### config.mk
export PLATFORM = asap7
export DESIGN_NAME = rs_sd_loader
export DESIGN_NICKNAME = d
export VERILOG_FILES = /design/src/rtl/rs_sd_loader.sv
export SDC_FILE = /design/constraint.sdc
export NUM_CORES = 1
export LEC_CHECK = 0
export BUFFER_PORTS_ARGS = -buffer_cell BUFx2_ASAP7_75t_R
export CELL_PAD_IN_SITES_DETAIL_PLACEMENT = 1
export CELL_PAD_IN_SITES_GLOBAL_PLACEMENT = 1
export CORE_ASPECT_RATIO = 2
export CORE_MARGIN = 1
export CORE_UTILIZATION = 47
export CORNER = TC
export CTS_CLUSTER_SIZE = 8
export DETAILED_ROUTE_END_ITERATION = 6
export PLACE_DENSITY_LB_ADDON = 0.1
export SLEW_MARGIN = 20
export SYNTH_ARGS = -nofsm -noshare
export SYNTH_HDL_FRONTEND = slang
export SYNTH_SLANG_ARGS = --single-unit
### constraint.sdc
# times in ps, capacitances in fF
create_clock -name clk -period 510 [get_ports clk]
set_clock_uncertainty 5 [all_clocks]
set_input_delay 25.5 -clock clk [delete_from_list [all_inputs] [get_ports clk]]
set_output_delay 25.5 -clock clk [all_outputs]
set_load 3 [all_outputs]
### src/rtl/rs_sd_loader.sv
// RS-232 (8N1) byte receiver feeding the sd_cont sector buffer: bytes are packed
// into 512-byte sectors and each full sector is committed with a write-back command.
module rs_sd_loader #(
  parameter logic [15:0] wtime        = 16'h0242,
  parameter logic [22:0] start_sector = 23'h0,
  parameter logic [22:0] nsectors     = 23'h1
) (
  input  logic        clk,
  input  logic        rst,
  input  logic        rx,
  output logic [22:0] sd_addr,
  output logic [7:0]  sd_write_data,
  output logic        sd_write_enable,
  output logic [8:0]  sd_index,
  output logic        sd_write,
  input  logic        sd_busy,
  output logic [7:0]  rx_data,
  output logic        rx_valid,
  output logic        frame_err,
  output logic        overrun,
  output logic        done,
  output logic [2:0]  rx_state,
  output logic [2:0]  ld_state
);

  localparam logic [2:0] R_IDLE  = 3'd0;
  localparam logic [2:0] R_START = 3'd1;
  localparam logic [2:0] R_DATA  = 3'd2;
  localparam logic [2:0] R_STOP  = 3'd3;
  localparam logic [2:0] R_BREAK = 3'd4;

  localparam logic [2:0] L_FILL    = 3'd0;
  localparam logic [2:0] L_FLUSH   = 3'd1;
  localparam logic [2:0] L_WAIT_HI = 3'd2;
  localparam logic [2:0] L_WAIT_LO = 3'd3;
  localparam logic [2:0] L_DONE    = 3'd4;

  // Timer reloads are one less than the period because expiry is the cycle at 0.
  localparam logic [15:0] half_load = (wtime >> 1) - 16'd1;
  localparam logic [15:0] bit_load  = wtime - 16'd1;

  logic        rx_meta;
  logic        rx_s;
  logic [15:0] bit_timer;
  logic [2:0]  bit_cnt;
  logic [7:0]  shift_reg;
  logic [8:0]  byte_cnt;
  logic [22:0] sector_cnt;
  logic [22:0] sector_cnt_nxt;
  logic        ld_draining;

  assign sector_cnt_nxt = sector_cnt + 23'd1;
  assign ld_draining    = (ld_state == L_FLUSH) || (ld_state == L_WAIT_HI) ||
                          (ld_state == L_WAIT_LO);

  always_ff @(posedge clk) begin
    if (rst) begin
      rx_meta <= 1'b1;
      rx_s    <= 1'b1;
    end else begin
      rx_meta <= rx;
      rx_s    <= rx_meta;
    end
  end

  // Receiver: start bit is re-checked at mid-bit, data bits are sampled at bit centres.
  always_ff @(posedge clk) begin
    if (rst) begin
      rx_state  <= R_IDLE;
      bit_timer <= 16'd0;
      bit_cnt   <= 3'd0;
      shift_reg <= 8'd0;
      rx_data   <= 8'd0;
      rx_valid  <= 1'b0;
      frame_err <= 1'b0;
    end else begin
      rx_valid  <= 1'b0;
      frame_err <= 1'b0;
      case (rx_state)
        R_IDLE: begin
          if (!rx_s) begin
            bit_timer <= half_load;
            rx_state  <= R_START;
          end
        end
        R_START: begin
          if (bit_timer != 16'd0) begin
            bit_timer <= bit_timer - 16'd1;
          end else if (!rx_s) begin
            bit_timer <= bit_load;
            bit_cnt   <= 3'd0;
            rx_state  <= R_DATA;
          end else begin
            rx_state <= R_IDLE;
          end
        end
        R_DATA: begin
          if (bit_timer != 16'd0) begin
            bit_timer <= bit_timer - 16'd1;
          end else begin
            shift_reg <= {rx_s, shift_reg[7:1]};
            bit_timer <= bit_load;
            if (bit_cnt == 3'd7) begin
              rx_state <= R_STOP;
            end else begin
              bit_cnt <= bit_cnt + 3'd1;
            end
          end
        end
        R_STOP: begin
          if (bit_timer != 16'd0) begin
            bit_timer <= bit_timer - 16'd1;
          end else if (rx_s) begin
            rx_data  <= shift_reg;
            rx_valid <= 1'b1;
            rx_state <= R_IDLE;
          end else begin
            frame_err <= 1'b1;
            rx_state  <= R_BREAK;
          end
        end
        R_BREAK: begin
          if (rx_s) begin
            rx_state <= R_IDLE;
          end
        end
        default: rx_state <= R_IDLE;
      endcase
    end
  end

  // Write-back handshake: sd_write is a single-cycle request; sd_cont acknowledges
  // by raising sd_busy, and the sector is committed once sd_busy drops again.
  // sd_addr only advances after that, so it is stable for the whole exchange.
  always_ff @(posedge clk) begin
    if (rst) begin
      ld_state        <= L_FILL;
      byte_cnt        <= 9'd0;
      sector_cnt      <= 23'd0;
      sd_addr         <= start_sector;
      sd_index        <= 9'd0;
      sd_write_data   <= 8'd0;
      sd_write_enable <= 1'b0;
      sd_write        <= 1'b0;
      overrun         <= 1'b0;
      done            <= 1'b0;
    end else begin
      sd_write_enable <= 1'b0;
      sd_write        <= 1'b0;
      if (rx_valid && ld_draining) begin
        overrun <= 1'b1;
      end
      case (ld_state)
        L_FILL: begin
          if (rx_valid) begin
            sd_write_data   <= rx_data;
            sd_index        <= byte_cnt;
            sd_write_enable <= 1'b1;
            if (byte_cnt == 9'd511) begin
              ld_state <= L_FLUSH;
            end else begin
              byte_cnt <= byte_cnt + 9'd1;
            end
          end
        end
        L_FLUSH: begin
          sd_write <= 1'b1;
          ld_state <= L_WAIT_HI;
        end
        L_WAIT_HI: begin
          if (sd_busy) begin
            ld_state <= L_WAIT_LO;
          end
        end
        L_WAIT_LO: begin
          if (!sd_busy) begin
            sector_cnt <= sector_cnt_nxt;
            sd_addr    <= sd_addr + 23'd1;
            byte_cnt   <= 9'd0;
            if (sector_cnt_nxt == nsectors) begin
              done     <= 1'b1;
              ld_state <= L_DONE;
            end else begin
              ld_state <= L_FILL;
            end
          end
        end
        L_DONE: begin
          done <= 1'b1;
        end
        default: ld_state <= L_FILL;
      endcase
    end
  end

endmodule

; Word level (Yosys, flattened, before mapping)
; Index checks and enable logic that the tools add are counted.
[word_totals]
output_inout_bits = 60
regBits = 121
in_bits = 4
wordCells = 115
[classes]
n_reduce_logical = 22
bitwise_logic = 5
n_eq_ne = 27
mux = 37
add_sub_neg = 5
[op_table]
columns = op, count
row1 = two-way mux 16 bit, 5
row2 = case mux 16 bit (4 select lines), 1
row3 = two-way mux 3 bit, 16
row4 = adder 23 x 1 -> 23 bit (second input constant), 2
row5 = case mux 3 bit (5 select lines), 2
row6 = != test 2 bit (second input constant), 14
row7 = two-way mux 9 bit, 3
row8 = == test 23 x 1 -> 1 bit (second input constant), 1
row9 = case mux 9 bit (2 select lines), 1
row10 = nonzero test 16 bit, 1
row11 = subtractor 16 x 1 -> 16 bit (second input constant), 1
row12 = == test 3 x 2 -> 1 bit (second input constant), 4
row13 = AND reduction 5 bit, 2
row14 = adder 9 x 1 -> 9 bit (second input constant), 1
row15 = == test 3 bit (second input constant), 3
row16 = == test 9 bit (second input constant), 1
row17 = AND reduction 4 bit, 2
row18 = == test 3 x 1 -> 1 bit (second input constant), 2
row19 = logical NOT 3 bit, 2
row20 = two-way mux 1 bit, 6
row21 = case mux 3 bit (2 select lines), 1
row22 = AND reduction 2 bit, 3
row23 = AND reduction 3 bit, 2
row24 = AND reduction 6 bit, 1
row25 = other kinds (12), 19

; Depth between registers and ports, before layout
; Gate-level depths: netlist of run 1.
[depth]
depth_word = 5
mapped_depth = 11

; Worst setup path after synthesis of run 1
; Ideal clock, no wire load.
[synth_timing]
path_type = register to register
from = reg sector_cnt[2]
to = reg done
path_stages_with_launch = 10
arrival_ps = 376.0
synth_period_minus_slack_ps = 401.0
setup_ps = 20.0
slack_ps = 109.0
path_cell_list = DFFHQNx1 OR5x1 BUFx6f OR3x1 BUFx6f OR4x2 XNOR2x2 AND5x1 AND5x1 OA31x2
[synth_via]
elab_chain_len = 4
[synth_lines]
columns = element, line_no
row1 = start: declaration, 48  ; logic [22:0] sector_cnt;
row2 = start signal: assignment, 177  ; sector_cnt <= sector_cnt_nxt;
row3 = adder 23 x 1 -> 23 bit, 52  ; assign sector_cnt_nxt = sector_cnt + 23'd1;
row4 = == test 23 x 1 -> 1 bit, 180  ; if (sector_cnt_nxt == nsectors) begin
row5 = != test 2 x 1 -> 1 bit (no source line), -
row6 = AND reduction 3 bit (no source line), -
row7 = end signal: assignment, 146  ; done <= 1'b0;
row8 = end signal: assignment, 181  ; done <= 1'b1;
row9 = end signal: assignment, 189  ; done <= 1'b1;
row10 = end: declaration, 21  ; output logic done,
; Every way passes these cells.
; A chain may end at the register's enable or synchronous reset.

; Worst setup path in the final report of run 1
; Same ends and word-level chain as after synthesis.

==> results of run 1 <==
[metrics by stage]
stage | instance area, um^2 | setup WS, ps | cells
after floorplan | 84.72 | 109.0 | 663
after global placement | 90.76 | 88.15 | 833
after detailed placement | 90.76 | 83.71 | 833
after CTS | 96.96 | 83.32 | 872
after global routing | 96.96 | 72.48 | 872
final | 96.96 | 82.11 | 872
[critical path: stages (launching register included)]
cell and delay [ps]:
DFFHQNx1 65, OR5x1 71, OR3x1 66, OR4x2 61, XNOR2x2 32, AND5x1 35, AND5x1 46, OA31x2 29
[worst min-delay path by stage]
stage	start	to	slack [ps]	depth (start not counted)
finish	sd_busy	ld_state[1]	9	4
global route	sd_busy	ld_state[0]	5	4
CTS	sd_busy	ld_state[1]	4	4
detailed placement	rx_meta	rx_s	42	1
global placement	rx_meta	rx_s	42	1
floorplan	rx	rx_meta	31	1
[area by class of cell]
cell class / instances / area [um^2] / area share
multi-input cells: 406 / 42.02 / 0.4334
flip-flops and latches: 121 / 35.28 / 0.3639
repair buffers: 74 / 5.511 / 0.05684
clock buffers: 25 / 5.118 / 0.05278
inverters: 99 / 4.374 / 0.04511
well taps: 140 / 4.082 / 0.04211
clock inverters: 7 / 0.5686 / 0.005865
[logic make-up after synthesis]
family          count (synthesis)
compound gates                138
xor+xnor                       28
buf+inv                       136
flops                         121
simple gates                  240
[routing by layer]
metal	track usage	part of all wire
M7	0	0
M6	0	0
M5	0.02477	0.022
M4	0.02563	0.052
M3	0.1695	0.51
M2	0.1758	0.42
[cells in the final DEF, fill, tap and decap left out, types with 6 or more instances in the layout]
cell type | Yosys | routed
NAND2x1 | 42 | 42
AND3x1 | 51 | 51
OA21x2 | 12 | 12
AND4x1 | 11 | 11
NOR2x1 | 19 | 19
AOI21x1 | 7 | 7
OR2x2 | 16 | 16
AND2x2 | 34 | 34
OA211x2 | 39 | 39
OR5x1 | 6 | 6
XNOR2x2 | 19 | 19
OR4x1 | 11 | 11
AND5x1 | 8 | 8
INVx1 | 98 | 97
DFFHQNx1 | 121 | 121
XOR2x2 | 8 | 8
OAI21x1 | 28 | 28
OR3x1 | 38 | 38
BUFx10 | 0 | 19
AO21x1 | 35 | 35
BUFx2 | 30 | 72
INVx3 | 1 | 6
[report_power, final]
| part | total [uW] | switching, uW | internal [uW] | leakage, uW |
|---|---|---|---|---|
| registers | 302 | 7.74 | 294 | 0.0265 |
| logic | 110 | 65.0 | 45.4 | 0.0624 |
| clock network | 335 | 121 | 214 | 0.00830 |
[cell usage after synthesis (all sizes together)]
library cell / n / area share
AO22: 4 / 0.0062
OR4: 12 / 0.015
XNOR2: 20 / 0.038
OA31: 1 / 0.0026
AND5: 9 / 0.014
XOR2: 8 / 0.015
AND3: 51 / 0.053
OR5: 6 / 0.0083
AO221: 1 / 0.0017
INV: 99 / 0.051
OAI22: 1 / 0.0017
DFFHQN: 121 / 0.42
AO21: 35 / 0.036
NOR3: 2 / 0.0038
OR2: 16 / 0.017
NAND2: 42 / 0.043
OAI21: 28 / 0.039
AOI211: 4 / 0.0083
OA211: 39 / 0.054
AND4: 11 / 0.013
AO32: 4 / 0.0055
OR3: 38 / 0.039
AOI21: 7 / 0.0096
AND2: 34 / 0.035
NOR2: 19 / 0.020
BUF: 37 / 0.036
OA21: 12 / 0.014
AO33: 2 / 0.0034
==> summary.txt, run 1 <==
Outcome
  • Outcome: finished clean

Power and ir drop
  • Cell area power density: 7705 nW/um^2
  • Max rail drop VDD: 2.947 mV
  • P_leak: 0.09722 uW
  • Tot Pwr: 747.0 uW

Clocking
  • CTS Buffer Depth: 2
  • Clock-pin slew on the worst setup and hold paths: 15 ps
  • Root Buffer Master: BUFx4
  • # Post-CTS Setup Buffers: 0
  • Num CTS Buffers: 17
  • CTS Hold Bufs: 7
  • CTS tree: done
  • Later-pin clock latency in the skew report: 85 ps
  • H-tree levels: 4
  • Clock sink count: 121
  • # resized after CTS: 0

Synth
  • Mapped Area: 84.72 um^2
  • Adder-cell share of the synthesized area: 0
  • Synth cell types: 35
  • XOR/XNOR Fraction of Synth Area: 0.05318
  • Main combinational cell family by area after synthesis: simple AND/OR/NAND/NOR gates
  • Seq/Total Area, Yosys: 0.4165
  • Synth Register Bits: 121
  • Yosys Warn Count: 1
  • Post-synthesis compound-gate area fraction: 0.1819
  • Syn Inst Count: 663
  • Synthesized net count: 667
  • Fraction of the mapped netlist area in simple logic gates: 0.2609
  • Mapped Avg Cell Area: 0.1278 um^2

Die
  • Core Area: 178.6 um^2
  • Initial Util: 0.4744
  • I/O pins: 64
  • Die area: 241.2 um^2
  • Die Ht: 20.99 um
  • Site row count: 70
  • Die X: 11.49 um

Global routing
  • GRT overflow: 0
  • First-pass GRT wire length: 2597 um
  • Largest net degree at the start of global routing: 46
  • Vias in the first global route: 5622
  • All-layer global routing usage: 0.08135

STA
  • RSZ-0062 raised after global routing: false
  • Post-route minimum period: 427.9 ps
  • Slew @ Worst Pin: 158.4 ps
  • Max-slew violations: 0
  • Hold slack: 8.620 ps
  • Setup TNS Final: 0 ps
  • Final worst-path cycle share: 0.8390
  • Fin. Hold Viols: 0
  • Final setup viols: 0
  • Slew HR: 0.5051
  • Max Clock Freq: 2337 MHz

Route
  • Via density per instance: 6.554
  • Final ANT Viol Nets: 0
  • DRC: 0
  • Routed vias: 5715
  • Wire length on M4: 81 um
  • Wire length after detailed routing: 1551 um
  • M3 WL: 787 um
  • Wirelength per Cell: 1.779 um
  • Iter 0 DRT Violations: 98
  • M2 Wirelength: 647 um
  • Number of detailed-route iterations in the first pass: 4

Critical path
  • Crit path DAT: 491 ps
  • CP Class: flip-flop to flip-flop
  • Req. time, crit path: 573 ps
  • Worst reg2reg path depth: 7
  • FF-to-FF End: done
  • Crit. End Element: flip-flop
  • FF-to-FF setup slack: 82 ps
  • FF-to-FF Start: sector_cnt[2]
  • CP Capture Point: done
  • Setup crit start kind: flip-flop
  • Worst Setup SP: sector_cnt[2]
  • Critical path peak fanout: 10

Final layout
  • Area Overhead vs Synth: 14.44%
  • Top Registers: sd_addr (23), sector_cnt (23), bit_timer (16)
  • NumNets Final: 723
  • Share of cells above drive strength 1: 0.3292
  • Fillers: 1236
  • Util after Layout: 0.5429
  • N_diodes: 0

Placement
  • HPWL Detailed: 1089 um
  • GP Congestion: 0.5164
  • Port buffer count: 63

Min path
  • HP Class: primary input to flip-flop

Job
  • Max_cap viols: 0
No activity file was read; power rests on OpenSTA's default activity.
==> run 2: changes to the inputs <==
--- a/config.mk
+++ b/config.mk
@@ -10,7 +10,7 @@
 export CELL_PAD_IN_SITES_GLOBAL_PLACEMENT = 1
 export CORE_ASPECT_RATIO = 2
 export CORE_MARGIN = 1
-export CORE_UTILIZATION = 47
+export CORE_UTILIZATION = 43
 export CORNER = TC
 export CTS_CLUSTER_SIZE = 8
 export DETAILED_ROUTE_END_ITERATION = 6
==> constraint.sdc (replaced) <==
# times in ps, capacitances in fF
create_clock -name clk -period 380 [get_ports clk]
set_clock_uncertainty 5 [all_clocks]
set_input_delay 19 -clock clk [delete_from_list [all_inputs] [get_ports clk]]
set_output_delay 19 -clock clk [all_outputs]
set_load 3 [all_outputs]
==> summary.txt, run 2 (synthesis results as in run 1) <==
STA
  • Slew HR: 0.6342 (+0.1291)
  • Max Clock Freq: 2801 MHz (+20%)
  • RSZ-0062 raised after global routing: false
  • Final worst-path cycle share: 0.9397 (+0.1007)
  • Max-slew violations: 0 (unchanged)
  • Final setup viols: 0 (unchanged)
  • Slew @ Worst Pin: 117.1 ps (-41.31 ps)
  • Fin. Hold Viols: 0 (unchanged)
  • Hold slack: 3.790 ps (-4.831 ps)
  • Setup WS post-layout: 22.93 ps (-59.18 ps)
  • Post-route minimum period: 357.1 ps (-70.82 ps)

Power and ir drop
  • P_leak: 0.1036 uW (+6.6%)
  • Max rail drop VDD: 3.856 mV (+31%)
  • Cell area power density: 10620 nW/um^2 (+38%)

Route
  • DRC: 0 (unchanged)
  • Iter 0 DRT Violations: 99 (+1.0%)
  • Final ANT Viol Nets: 0 (unchanged)
  • Wirelength per Cell: 1.946 um (+9.4%)
  • Number of detailed-route iterations in the first pass: 4 (unchanged)
  • Routed vias: 5899 (+3.2%)
  • Via density per instance: 6.511 (-0.65%)
  • Wire length after detailed routing: 1763 um (+14%)

Critical path
  • Critical path peak fanout: 8 (-2)
  • Req. time, crit path: 447 ps (-125 ps)
  • Setup crit start kind: flip-flop
  • CP Class: flip-flop to flip-flop
  • Crit path DAT: 424 ps (-66 ps)
  • Crit. End Element: flip-flop

Global routing
  • Vias in the first global route: 6127 (+9.0%)
  • All-layer global routing usage: 0.08644 (+0.005090)
  • GRT overflow: 0 (unchanged)
  • First-pass GRT wire length: 2894 um (+11%)
  • Largest net degree at the start of global routing: 34 (-26%)

Clocking
  • CTS tree: done
  • Root Buffer Master: BUFx4
  • Clock sink count: 121 (unchanged)
  • Clock-pin slew on the worst setup and hold paths: 15 ps (about the same)
  • H-tree levels: 4 (unchanged)
  • CTS Buffer Depth: 2 (unchanged)
  • Num CTS Buffers: 17 (unchanged)
  • Later-pin clock latency in the skew report: 85 ps (about the same)
  • # Post-CTS Setup Buffers: 0 (unchanged)

Die
  • Die area: 260.6 um^2 (+8.0%)
  • Site row count: 73 (+4.3%)
  • Core Area: 194.8 um^2 (+9.1%)
  • Die X: 11.93 um (+3.8%)
  • I/O pins: 64 (unchanged)
  • Die Ht: 21.85 um (+4.1%)
  • Initial Util: 0.4350 (-0.03938)

Placement
  • Post-Place Cell Area: 93.24 um^2 (+2.7%)
  • GP Congestion: 0.5588 (+8.2%)
  • Post-Place Setup Slack: 19.95 ps (-63.76 ps)
  • Port buffer count: 63 (unchanged)
  • HPWL Detailed: 1329 um (+22%)
  • Placed insts: 866 (+4.0%)

Job
  • Max_cap viols: 0 (unchanged)

Outcome
  • Outcome: finished clean

Min path
  • HP Class: primary input to flip-flop

Final layout
  • Top Registers: sd_addr (23), sector_cnt (23), bit_timer (16)
  • Post-route cell area: 100.2 um^2 (+3.4%)
  • Util after Layout: 0.5145 (-0.02837)
  • Share of cells above drive strength 1: 0.3539 (+0.02471)
  • Commonest non-fill, non-tap cells in the layout: DFFHQNx1, INVx1, BUFx2, AND3x1, NAND2x1
  • Commonest non-fill, non-tap cell in the layout: DFFHQNx1
  • Post-layout instance count excluding filler cells: 906 (+3.9%)
  • Fillers: 1327 (+7.4%)
  • NumNets Final: 751 (+3.9%)
  • Area Overhead vs Synth: 18.28%
  • N_diodes: 0 (unchanged)
==> run 2: cell count changes in the layout (fill, tap and decap cells not counted), sizes merged <==
cell,before,now
INV,106,107
BUF,99,126
==> run 2: critical path, cell delays in order, from the launching register on <==
cell	delay, ps
DFFHQNx1	62
AND5x1	55
AND5x2	59
AND4x1	44
AND3x1	48
AND5x1	47
OA21x2	22
==> run 2: worst paths after layout <==
path / slack, ps / endpoint / start / depth (start not counted)
setup / recovery: 23 / bit_cnt[2] / bit_timer[1] / 6
hold / removal: 4 / ld_state[1] / sd_busy / 4
setup reg to reg: 23 / bit_cnt[2] / bit_timer[1] / 6
hold reg to reg: 41 / rx_s / rx_meta / 1
==> run 2: layer usage <==
metal  up-vias  GRT usage  wire length, um
M7           -          0                0
M6           0          0                0
M5           0    0.02202               28
M4          26    0.02821               92
M3         188     0.2061             1023
M2        3270     0.1563              618
M1        2415          -                -
==> run 2: final cells by class <==
type / instances / area [um^2] / area share
clock buffer: 24 / 5.642 / 0.05631
clock inverter: 8 / 0.7436 / 0.007420
inverter: 99 / 4.374 / 0.04365
multi-input combinational: 406 / 42.02 / 0.4193
sequential: 121 / 35.28 / 0.3521
tap: 146 / 4.257 / 0.04249
timing repair buffer: 102 / 7.888 / 0.07871
==> run 2: power by group <==
group / total, uW / switching [uW] / internal [uW]
sequential: 404 / 9.78 / 394
clock: 502 / 176 / 326
combinational: 158 / 90.5 / 67.8
==> run 2: per-stage QoR <==
| step | setup TNS (ps) | total power [uW] |
|---|---|---|
| finish | 0 | 1064 |
| global route | 0 | 1091 |
| CTS | 0 | 1069 |
| detailed placement | 0 | 571.9 |
| global placement | 0 | 569.4 |
| floorplan | -17.36 | 554.8 |
==> run 2: timing repair <==
action,in CTS,in global routing
resized for setup,0,0
hold buffers,7,1
setup endpoints to repair,0,0
hold endpoints to repair,22,1
